<file path="src/rtl/pipe_sel_mux.sv">
// Registered N-way operand select stage with valid/ready flow control.
// A 2-entry store (main + skid) keeps in_ready a pure function of state.
// A select at or beyond n_in yields an all-zero word tagged with an error bit.
module pipe_sel_mux #(
  parameter int WIDTH = 32,
  parameter int N_IN  = 3,
  parameter int SEL_W = 2
) (
  input  logic                  clk,
  input  logic                  reset,
  input  logic [N_IN*WIDTH-1:0] in_bus,
  input  logic [SEL_W-1:0]      sel,
  input  logic                  in_valid,
  output logic                  in_ready,
  input  logic                  flush,
  output logic [WIDTH-1:0]      out_data,
  output logic                  out_sel_err,
  output logic                  out_valid,
  input  logic                  out_ready
);

  // State is the (main valid, skid valid) pair.
  typedef enum logic [1:0] {
    ST_EMPTY = 2'b00,
    ST_FULL1 = 2'b10,
    ST_FULL2 = 2'b11
  } state_t;

  state_t             state_r;
  state_t             state_nx_s;
  logic [WIDTH-1:0]   main_data_r;
  logic               main_err_r;
  logic [WIDTH-1:0]   skid_data_r;
  logic               skid_err_r;
  logic [WIDTH-1:0]   sel_word_s;
  logic               sel_err_s;
  logic               accept_s;
  logic               pop_s;
  logic               load_main_s;
  logic               load_skid_s;
  logic               main_from_skid_s;

  // Both flow-control outputs decode straight from the state register.
  assign in_ready    = (state_r != ST_FULL2);
  assign out_valid   = (state_r != ST_EMPTY);
  assign out_data    = main_data_r;
  assign out_sel_err = main_err_r;

  assign accept_s = in_valid & in_ready;
  assign pop_s    = out_valid & out_ready;

  // Pick the addressed input word; out-of-range selects give zero plus error.
  always_comb begin
    sel_word_s = {WIDTH{1'b0}};
    sel_err_s  = 1'b1;
    for (int k = 0; k < N_IN; k++) begin
      if (sel == SEL_W'(k)) begin
        sel_word_s = in_bus[k*WIDTH +: WIDTH];
        sel_err_s  = 1'b0;
      end else begin
        sel_word_s = sel_word_s;
        sel_err_s  = sel_err_s;
      end
    end
  end

  // Next-state and load enables; flush squashes both entries and any accept.
  always_comb begin
    state_nx_s       = state_r;
    load_main_s      = 1'b0;
    load_skid_s      = 1'b0;
    main_from_skid_s = 1'b0;
    if (flush) begin
      state_nx_s = ST_EMPTY;
    end else begin
      case (state_r)
        ST_EMPTY: begin
          if (accept_s) begin
            state_nx_s  = ST_FULL1;
            load_main_s = 1'b1;
          end else begin
            state_nx_s = ST_EMPTY;
          end
        end
        ST_FULL1: begin
          if (accept_s && pop_s) begin
            state_nx_s  = ST_FULL1;
            load_main_s = 1'b1;
          end else if (accept_s) begin
            state_nx_s  = ST_FULL2;
            load_skid_s = 1'b1;
          end else if (pop_s) begin
            state_nx_s = ST_EMPTY;
          end else begin
            state_nx_s = ST_FULL1;
          end
        end
        ST_FULL2: begin
          if (pop_s) begin
            state_nx_s       = ST_FULL1;
            main_from_skid_s = 1'b1;
          end else begin
            state_nx_s = ST_FULL2;
          end
        end
        default: begin
          state_nx_s = ST_EMPTY;
        end
      endcase
    end
  end

  // State register; reset has top priority.
  always_ff @(posedge clk) begin
    if (reset) begin
      state_r <= ST_EMPTY;
    end else begin
      state_r <= state_nx_s;
    end
  end

  // Main entry: loads only on an accept or a skid transfer, otherwise holds.
  always_ff @(posedge clk) begin
    if (reset) begin
      main_data_r <= {WIDTH{1'b0}};
      main_err_r  <= 1'b0;
    end else if (load_main_s) begin
      main_data_r <= sel_word_s;
      main_err_r  <= sel_err_s;
    end else if (main_from_skid_s) begin
      main_data_r <= skid_data_r;
      main_err_r  <= skid_err_r;
    end else begin
      main_data_r <= main_data_r;
      main_err_r  <= main_err_r;
    end
  end

  // Skid entry: catches the word accepted while the head is stalled.
  always_ff @(posedge clk) begin
    if (reset) begin
      skid_data_r <= {WIDTH{1'b0}};
      skid_err_r  <= 1'b0;
    end else if (load_skid_s) begin
      skid_data_r <= sel_word_s;
      skid_err_r  <= sel_err_s;
    end else begin
      skid_data_r <= skid_data_r;
      skid_err_r  <= skid_err_r;
    end
  end

endmodule

</file>
<file path="config.mk">
export PLATFORM = ihp-sg13g2
export DESIGN_NAME = pipe_sel_mux
export DESIGN_NICKNAME = d
export VERILOG_FILES = /design/src/rtl/pipe_sel_mux.sv
export SDC_FILE = /design/constraint.sdc
export NUM_CORES = 1
export LEC_CHECK = 0
export BUFFER_PORTS_ARGS = -buffer_cell sg13g2_buf_2
export CAP_MARGIN = 0
export CORE_MARGIN = 20
export CORE_UTILIZATION = 53
export CTS_CLUSTER_DIAMETER = 100
export DETAILED_ROUTE_END_ITERATION = 10
export PLACE_DENSITY = 0.82
export SYNTH_ARGS = -nofsm -noshare
export SYNTH_HDL_FRONTEND = slang
export SYNTH_SLANG_ARGS = --single-unit
</file>
<file path="constraint.sdc">
create_clock -name clk -period 1.5 [get_ports clk]
set_clock_uncertainty 0.15 [all_clocks]
set_input_delay 0.15 -clock clk [delete_from_list [all_inputs] [get_ports clk]]
set_output_delay 0.15 -clock clk [all_outputs]
set_load 0.005 [all_outputs]
</file>
After elaboration in Yosys (flattened, before gate mapping). Cells that the tools add are included.

$mul: 0. Divide/modulo/power cells: 0. Reductions and logical operators: 6. Equality and inequality tests: 5. Bitwise gates (word level): 2. Mux-type cells: 26. Order comparisons: 0. Shift-type cells: 0. Add/subtract/negate cells: 0.

Operator list (number): 32-bit 2-to-1 mux (5); 1-bit 2-to-1 mux (15); 2-bit 2-to-1 mux (4); 2-bit == test, second input constant (3); 2-bit case mux with 3 select lines (1); 2-bit zero test (2); 2-bit nonzero test (2); 1-bit AND (2); 2-bit by 1-bit == test with 1-bit output, second input constant (1); 2-bit inequality test, second input constant (1); 1-bit case mux with 2 select lines (1); 2-bit OR reduction (1); 1-bit logical AND (1).

ROM bits: 0. Bits in latches: 0. Bits of input ports: 103. Logic and storage cells: 44. Memories kept: 0. RAM bits: 0. Register bits: 68.

Depth between registers and ports, before layout. Gate-level depths: netlist of run 1.

Depth in word-level cells: 7. Mapped depth: 7. Depth with buffers taken out: 4.

Worst setup path before layout of run 1. Ideal clock, no wire load.

Path kind: input to register. Start point: in reset. End point: reg main_data_r[10], in the netlist out_data[10]. Data arrival time: 0.849 ns. Data required time: 1.223 ns. Setup slack: 0.374 ns. Buffers on the path: 2. Setup time: 0.127 ns. Stages on the path: 6. Cells stage by stage: buf_4 -> or2_1 -> nor4_2 -> buf_8 -> o21ai_1 -> o21ai_1.

RTL lines: start: declaration (RTL line 10) `input logic reset,`; end signal: assignment (RTL line 125) `main_data_r <= {WIDTH{1'b0}};`; end signal: assignment (RTL line 128) `main_data_r <= sel_word_s;`; end signal: assignment (RTL line 131) `main_data_r <= skid_data_r;`; end: declaration (RTL line 31) `logic [WIDTH-1:0] main_data_r;`.

==> flow_metrics.env, run 1 <==
export IMPL_status="complete, but fails checks"
export IMPL_violations="max-fanout violations"
export IMPL_ys_warnings_count=1
export IMPL_layout_drive_gt1_share_pct=23.8
export IMPL_maxCapViolCount=0
export IMPL_synth_seq_cells=68
export IMPL_synth_area_leader_cell="dfrbpq_1"
export IMPL_finalSetupViolCount=0
export IMPL_start_kind="input port"
export IMPL_path_buf_inv=4
export IMPL_synth_xor_area_share_pct=0
export IMPL_die_area_um2=25100
export IMPL_synthSimpleGateAreaFrac_pct=27.0
export IMPL_tap_cells=0
export IMPL_synth_comb_area_leader="simple AND/OR/NAND/NOR gates"
export IMPL_max_freq_ghz=0.708
export IMPL_fp_dieW_um=158
export IMPL_synth_top_area_share_pct=44.9
export IMPL_rows=30
export IMPL_maxSlewHeadroom_pct=89.6
export IMPL_p_leak_nw=282
export IMPL_antenna_found_initial=0
export IMPL_drtAntennaViolNets=0
export IMPL_crit_path_cell_trace="dlygate4sd3_1, buf_2, or2_1, nor4_2, buf_8, buf_1, o21ai_1, o21ai_1"
export IMPL_area_growth_synth_to_final_pct=33.8
export IMPL_p_per_area_nw_per_um2=439
export IMPL_fin_ws_ns=0.0872
export IMPL_cp_max_fo=8
export IMPL_ir_worst_vdd_uv=4870
export IMPL_path_clk_slew_ns=0.03
export IMPL_numPortBuffers=137
export IMPL_synth_top_flop_cell="dfrbpq_1"
export IMPL_vias_per_cell=5.49
export IMPL_finalNonFillerCells=728
export IMPL_clock_path_buffers=2
export IMPL_cts_sinks=68
export IMPL_cp_required_ns=1.54
export IMPL_fillCellCount=618
export IMPL_wl_per_cell_um=23.6
export IMPL_drv_fanout=1
export IMPL_postCtsSetupBuffers=0
export IMPL_yosysMostFrequentCell="dfrbpq_1"
export IMPL_grt_pass1_vias=4053
export IMPL_worstSkewPairLatency_ns=0.32
export IMPL_cp_slowest_cell="dlygate4sd3_1"
export IMPL_wl_um=17200
export IMPL_h_tree_depth=4
export IMPL_totalNegativeSetupSlack_ns=0
export IMPL_fin_crit_sh_pct=94.2
export IMPL_cpPeakStageDelay_ns=0.36
export IMPL_fin_util_pct=74.2
export IMPL_netlist_top_cells_count="dfrbpq_1 (68), nor3_1 (54), nor2_1 (53)"
export IMPL_pin_count=138
export IMPL_finalHoldViolations=0
export IMPL_clockRootBuffer="buf_4"
export IMPL_synth_area_leaders="dfrbpq_1 (45%), mux2_1 (10%), nor3_1 (6.6%), and2_1 (5.5%), o21ai_1 (5.5%)"
export IMPL_end_kind="register"
export IMPL_grt_usage_pct=9.36
export IMPL_synth_compound_area_share_pct=10.4
export IMPL_synth_mux_area_share_pct=10.3
export IMPL_seqCellArea_um2=3330
export IMPL_crit_top_cell="o21ai_1"
export IMPL_arrival_ns=1.45
export IMPL_hpwlAfterDp_um=13800
export IMPL_grt_max_degree=17
export IMPL_synth_seq_area_share_pct=44.9
export IMPL_multi_input_area_um2=3540
export IMPL_syn_area_um2=7420
export IMPL_grt_pass1_wl_um=26200
export IMPL_drc=0
export IMPL_syn_inst=463
export IMPL_drt_pass1_iterations=4
export IMPL_cts_tree="done"
export IMPL_avgSynthCellArea_um2=16.0
export IMPL_hold_class="in2reg"
export IMPL_coreArea_um2=13400
export IMPL_pre_cts_slack_ns=0.126
export IMPL_diodes=0
export IMPL_die_y_um=158
export IMPL_numPlacedInstances=684
export IMPL_critPathTopFamily="buffers and inverters"
export IMPL_route_vias_total=3998
export IMPL_final_max_slew_violation_count=0
export IMPL_overflow=0
export IMPL_gp_congestion=0.595
export IMPL_cts_buffers=17
export IMPL_worstMarginPinSlew_ns=0.260
export IMPL_start_util_pct=55.4
export IMPL_fin_crit_ns=1.41
export IMPL_fin_nets=821
export IMPL_rsz0062_at_grt="false"
export IMPL_drt_iter0_drc=248
export IMPL_synth_cell_types=27
export IMPL_worstSetupPathType="in2reg"
power breakdown:
| group | switching [W] | total [W] | internal [W] |
|---|---|---|---|
| clock network | 0.000517 | 0.00134 | 0.000825 |
| registers | 0.0000171 | 0.00253 | 0.00252 |
| logic | 0.000224 | 0.000482 | 0.000258 |
layout by cell type, fill, tap and decap left out, drive strengths merged:
cell	n
buf	216
dfrbpq	68
tiehi	68
nor3	55
nor2	53
and2	45
o21ai	45
mux2	42
inv	26
nand3b	23
a22oi	22
dlygate4sd3	15
a21oi	14
nor2b	14
and3	11
nor4	3
nand2	2
or2	2
nand2b	1
or4	1
or3	1
nand3	1
timing repair:
action                                 CTS  global route
gates resized for setup                  0             0
hold buffers                            15             0
endpoints found under the hold margin   18             0
metrics by stage:
| step | instance area [um2] | power [W] | hold slack [ns] |
|---|---|---|---|
| after CTS | 9930 | 0.00437 | 0.00122 |
| after detailed placement | 9230 | 0.00301 | 0.137 |
| final | 9930 | 0.00436 | 0.0120 |
| after floorplan | 7910 | 0.00282 | 0.0614 |
| after global routing | 9930 | 0.00451 | 0.00759 |
| after global placement | 9230 | 0.00300 | 0.135 |
logic make-up (layout without fill, tap and decap cells):
group           after synthesis  in the layout
flops                        68             68
other cells                   1             68
buf+inv                      59            257
simple gates                212            212
mux                          42             42
compound gates               81             81
sequential cells by signal, indices dropped and copies added, names as in the netlist:
name         cells
skid_err_r       1
out_data        32
out_sel_err      1
skid_data_r     32
state_r          2
metal layers:
metal	routed length [um]	vias up	track usage, %	share of wire [%]
Metal1	-	2107	-	-
Metal2	9820	1814	25.3	57
Metal3	6930	77	13.5	40
Metal4	426	0	0.0185	2.5
Metal5	0	-	0	0
layout make-up:
cell class              count  share of cell area, %
clock buffers              17                   3.95
clock inverters            12                  0.658
inverters                  14                  0.767
multi-input cells         335                   35.7
flip-flops and latches     68                   33.5
tie cells                  68                   4.97
repair buffers            214                   20.4
worst reg2reg max path, delay by kind of cell, from the launching register on:
kind            cells  stage delay, ns
compound gates      2            0.18
buf+inv             2            0.28
flops               1            0.23
simple gates        2            0.43
worst paths after layout:
check | from | end | slack, ns | cells past startpoint
worst max-delay path | reset | out_data[20] | 0.09 | 8
worst min-delay path | in_bus[94] | skid_data_r[30] | 0.01 | 4
worst max register to register | state_r[0] | out_data[20] | 0.10 | 6
worst min register to register | out_data[21] | out_data[21] | 0.15 | 2
Power figures use the tool's default switching activity.
==> run 2, diff against run 1 <==
CORE_ASPECT_RATIO = 1.1   (was unset)
==> flow_metrics.env, run 2 (synthesized netlist as in run 1, its figures left out) <==
export IMPL_status="complete, but fails checks"
export IMPL_violations="max-fanout violations"
export IMPL_clockRootBuffer="buf_4"
export IMPL_rsz0062_at_grt="false"
export IMPL_postCtsSetupBuffers=0
export IMPL_rows=32
export IMPL_grt_pass1_vias=4233
export IMPL_wl_um=17300
export IMPL_start_util_pct=54.6
export IMPL_worstMarginPinSlew_ns=0.239
export IMPL_die_area_um2=25100
export IMPL_antenna_found_initial=0
export IMPL_fillCellCount=643
export IMPL_drt_pass1_iterations=6
export IMPL_route_metal3_wl_um=7210
export IMPL_drv_fanout=1
export IMPL_r2r_cells=6
export IMPL_mostFrequentLayoutCells="buf_2 (143), dfrbpq_1 (68), tiehi (68)"
export IMPL_cts_tree="done"
export IMPL_diodes=0
export IMPL_layout_drive_gt1_share_pct=23.1
export IMPL_fp_dieW_um=153
export IMPL_wl_metal2_um=9620
export IMPL_drt_iter0_drc=200
export IMPL_gp_congestion=0.587
export IMPL_grt_usage_pct=9.56
export IMPL_fin_crit_ns=1.37
export IMPL_grt_max_degree=17
export IMPL_max_freq_ghz=0.732
export IMPL_drc=0
export IMPL_hold_depth=4
export IMPL_metal4_length_um=475
export IMPL_clock_path_buffers=2
export IMPL_cp_required_ns=1.54
export IMPL_worstSetupPathType="in2reg"
export IMPL_ir_worst_vdd_uv=5200
export IMPL_hold_class="in2reg"
export IMPL_fin_nets=826
export IMPL_end_kind="register"
export IMPL_overflow=0
export IMPL_coreArea_um2=13600
export IMPL_die_y_um=164
export IMPL_pre_cts_slack_ns=0.120
export IMPL_start_kind="input port"
export IMPL_drtAntennaViolNets=0
export IMPL_finalHoldViolations=0
export IMPL_wl_per_cell_um=23.6
export IMPL_pin_count=138
export IMPL_fin_crit_sh_pct=91.1
export IMPL_grt_pass1_wl_um=27400
export IMPL_cts_buffers=17
export IMPL_maxCapViolCount=0
export IMPL_numPortBuffers=137
export IMPL_area_growth_synth_to_final_pct=34.4
export IMPL_finalSetupViolCount=0
export IMPL_worstSkewPairLatency_ns=0.33
export IMPL_layout_commonest_cell="buf_2"
export IMPL_p_per_area_nw_per_um2=438
export IMPL_holdWs_ns=0.0103
export IMPL_fin_ws_ns=0.134
export IMPL_tap_cells=0
export IMPL_p_leak_nw=288
export IMPL_path_clk_slew_ns=0.03
export IMPL_vias_per_cell=5.48
export IMPL_route_vias_total=4015
export IMPL_cts_sinks=68
export IMPL_arrival_ns=1.41
export IMPL_cp_max_fo=8
export IMPL_totalPowerFinal_w=0.00437
export IMPL_fin_util_pct=73.4
export IMPL_h_tree_depth=4
export IMPL_maxSlewHeadroom_pct=90.5
export IMPL_hpwlAfterDp_um=13900
export IMPL_totalNegativeSetupSlack_ns=0
export IMPL_final_max_slew_violation_count=0
-- run 2: routing by layer --
layer   up-vias  track usage (%)  share of wire, %
Metal1     2123                -                 -
Metal2     1795             25.6                56
Metal3       97             14.0                42
Metal4        0            0.243               2.7
Metal5        -                0                 0
-- run 2: final timing paths --
path	start	to	slack, ns
hold / removal	in_bus[79]	skid_data_r[15]	0.01
setup / recovery	sel[1]	out_data[5]	0.13
setup reg to reg	state_r[0]	out_data[7]	0.15
hold reg to reg	out_data[31]	out_data[31]	0.15
-- run 2: where the power goes --
part | switching, W | internal, W
Sequential | 0.0000168 | 0.00252
Clock | 0.000526 | 0.000827
Combinational | 0.000224 | 0.000260
Total | 0.000767 | 0.00360
-- run 2: critical path: stages --
cell and delay (ns):
dlygate4sd3_1 0.35, buf_2 0.13, nor2b_2 0.26, buf_2 0.19, a22oi_1 0.11, and2_1 0.11
o21ai_1 0.11
-- run 2: layout make-up --
| cell class | count | area [um2] | area share, % |
|---|---|---|---|
| multi-input cells | 335 | 3540 | 35.5 |
| flip-flops and latches | 68 | 3330 | 33.4 |
| repair buffers | 219 | 2070 | 20.8 |
| tie cells | 68 | 494 | 4.95 |
| clock buffers | 17 | 392 | 3.93 |
| inverters | 14 | 76.2 | 0.764 |
| clock inverters | 12 | 65.3 | 0.655 |
-- run 2: through the flow --
step                      instances  instance area, um2
final                           733                9970
after global routing            733                9970
after CTS                       732                9960
after detailed placement        682                9160
after global placement          682                9160
after floorplan                 530                7910
-- run 2: timing repair --
| item | in CTS | in global routing |
|---|---|---|
| hold buffers | 21 | 1 |
| hold endpoints to repair | 22 | 1 |
| setup endpoints to repair | 0 | 1 |
| gates resized for setup | 0 | 1 |
==> run 3, diff against run 2 <==
CORE_MARGIN = unset   (was 20)
==> flow_metrics.env, run 3 (synthesized netlist as in run 1, its figures left out) <==
export IMPL_fin_ws_ns=0.0847
export IMPL_worstSkewPairLatency_ns=0.33
export IMPL_cts_tree="done"
export IMPL_vias_per_cell=5.40
export IMPL_fp_dieW_um=148
export IMPL_cp_max_fo=8
export IMPL_p_comb_share_pct=11.1
export IMPL_maxCapViolCount=0
export IMPL_drtAntennaViolNets=0
export IMPL_critPathTopFamily="buffers and inverters"
export IMPL_clock_path_buffers=2
export IMPL_drt_iter0_drc=204
export IMPL_totalPowerFinal_w=0.00436
export IMPL_cp_slowest_cell="dlygate4sd3_1"
export IMPL_clkPwrFrac_pct=30.8
export IMPL_hold_class="in2reg"
export IMPL_r2r_start="state_r[0]"
export IMPL_drv_fanout=1
export IMPL_totalNegativeSetupSlack_ns=0
export IMPL_path_buf_inv=3
export IMPL_grt_pass1_vias=4088
export IMPL_die_area_um2=23500
export IMPL_finalNonFillerCells=736
export IMPL_worstSetupPathType="in2reg"
export IMPL_status="complete, but fails checks"
export IMPL_r2r_cells=6
export IMPL_numPlacedInstances=682
export IMPL_cpPeakStageDelay_ns=0.36
export IMPL_ir_worst_vdd_uv=7500
export IMPL_route_vias_total=3974
export IMPL_holdWs_ns=0.0112
export IMPL_crit_path_cell_trace="dlygate4sd3_1, buf_2, or2_1, nor4_2, buf_2, o21ai_1, o21ai_1"
export IMPL_p_seq_share_pct=58.0
export IMPL_grt_max_degree=17
export IMPL_power_switching_w=0.000760
export IMPL_internal_power_w=0.00360
export IMPL_fin_crit_ns=1.42
export IMPL_rrSetupSlack_ns=0.10
export IMPL_grt_pass1_wl_um=26700
export IMPL_layout_commonest_cell="buf_2"
export IMPL_fin_crit_sh_pct=94.4
export IMPL_antenna_found_initial=0
export IMPL_pin_count=138
export IMPL_switching_share_pct=17.4
export IMPL_diodes=0
export IMPL_hold_end="skid_data_r[8]"
export IMPL_layout_drive_gt1_share_pct=24.3
export IMPL_wl_per_cell_um=23.2
export IMPL_hp_start="in_bus[72]"
export IMPL_r2r_end="skid_data_r[22]"
export IMPL_worstMarginPinSlew_ns=0.308
export IMPL_drc=0
export IMPL_violations="max-fanout violations"
export IMPL_die_y_um=159
export IMPL_p_per_area_nw_per_um2=436
export IMPL_h_tree_depth=4
export IMPL_p_leak_nw=287
export IMPL_final_max_slew_violation_count=0
export IMPL_hpwlAfterDp_um=13500
export IMPL_end_kind="register"
export IMPL_wl_um=17000
export IMPL_finalHoldViolations=0
export IMPL_rsz0062_at_grt="false"
export IMPL_arrival_ns=1.46
export IMPL_finalSetupViolCount=0
export IMPL_mostFrequentLayoutCells="buf_2 (153), dfrbpq_1 (68), tiehi (68)"
export IMPL_max_freq_ghz=0.707
export IMPL_rows=32
export IMPL_drt_pass1_iterations=4
export IMPL_clockRootBuffer="buf_4"
export IMPL_grt_usage_pct=9.90
export IMPL_path_clk_slew_ns=0.03
export IMPL_numPortBuffers=137
export IMPL_start_kind="input port"
export IMPL_overflow=0
export IMPL_hold_depth=4
export IMPL_coreArea_um2=13600
export IMPL_pre_cts_slack_ns=0.0664
export IMPL_start_util_pct=54.6
export IMPL_cts_buffers=17
export IMPL_cts_sinks=68
export IMPL_area_growth_synth_to_final_pct=34.8
export IMPL_fin_nets=829
export IMPL_gp_congestion=0.581
export IMPL_tap_cells=0
export IMPL_cp_required_ns=1.54
export IMPL_maxSlewHeadroom_pct=87.7
run 3: stage by stage:
stage / instance area (um2) / util, %
3_3_place_gp: 9170 / 67.5
4_1_cts: 9960 / 73.3
2_1_floorplan: 7910 / -
3_5_place_dp: 9170 / 67.5
6_report: 10000 / 73.6
5_1_grt: 10000 / 73.6
run 3: power by group through the flow:
stage	Combinational (W)	Sequential [W]	Clock, W
after floorplan	0.000268	0.00255	0
after global placement	0.000429	0.00256	0
after detailed placement	0.000443	0.00256	0
after CTS	0.000475	0.00253	0.00137
after global routing	0.000532	0.00254	0.00145
final	0.000485	0.00253	0.00135
run 3: worst max path at each step:
stage | to | cells after the start | startpoint | slack [ns]
floorplan | out_data[10] | 6 | reset | 0.37
global placement | skid_data_r[10] | 6 | state_r[0] | 0.13
detailed placement | skid_data_r[10] | 6 | state_r[0] | 0.07
CTS | skid_data_r[10] | 6 | state_r[0] | 0.04
global route | skid_data_r[23] | 6 | state_r[0] | 0.002
finish | out_data[30] | 7 | reset | 0.08
run 3: worst min-delay path, cell delays in order:
cell	delay, ns
buf_2	0.06
a22oi_1	0.10
and2_1	0.11
nor3_1	0.03
run 3: area by class of cell:
type / count / area [um2]
Sequential cell: 68 / 3330
Multi-Input combinational cell: 335 / 3540
Inverter: 14 / 76.2
Timing Repair Buffer: 222 / 2100
Clock inverter: 12 / 65.3
Fill cell: 641 / 3580
Clock buffer: 17 / 392
Tie cell: 68 / 494
run 3: layer usage:
| metal | part of all wire, % | track usage (%) | wire length, um | vias up |
|---|---|---|---|---|
| Metal1 | - | - | - | 2125 |
| Metal3 | 41 | 14.4 | 7070 | 104 |
| Metal5 | 0 | 0 | 0 | - |
| Metal2 | 55 | 26.4 | 9450 | 1745 |
| Metal4 | 3.1 | 0.115 | 522 | 0 |
run 3: repair_timing:
action	4_1_cts	5_1_grt
hold endpoints to repair	27	0
setup buffers	0	5
hold buffers	20	0
resized for setup	0	6
endpoints found under the setup margin	0	17
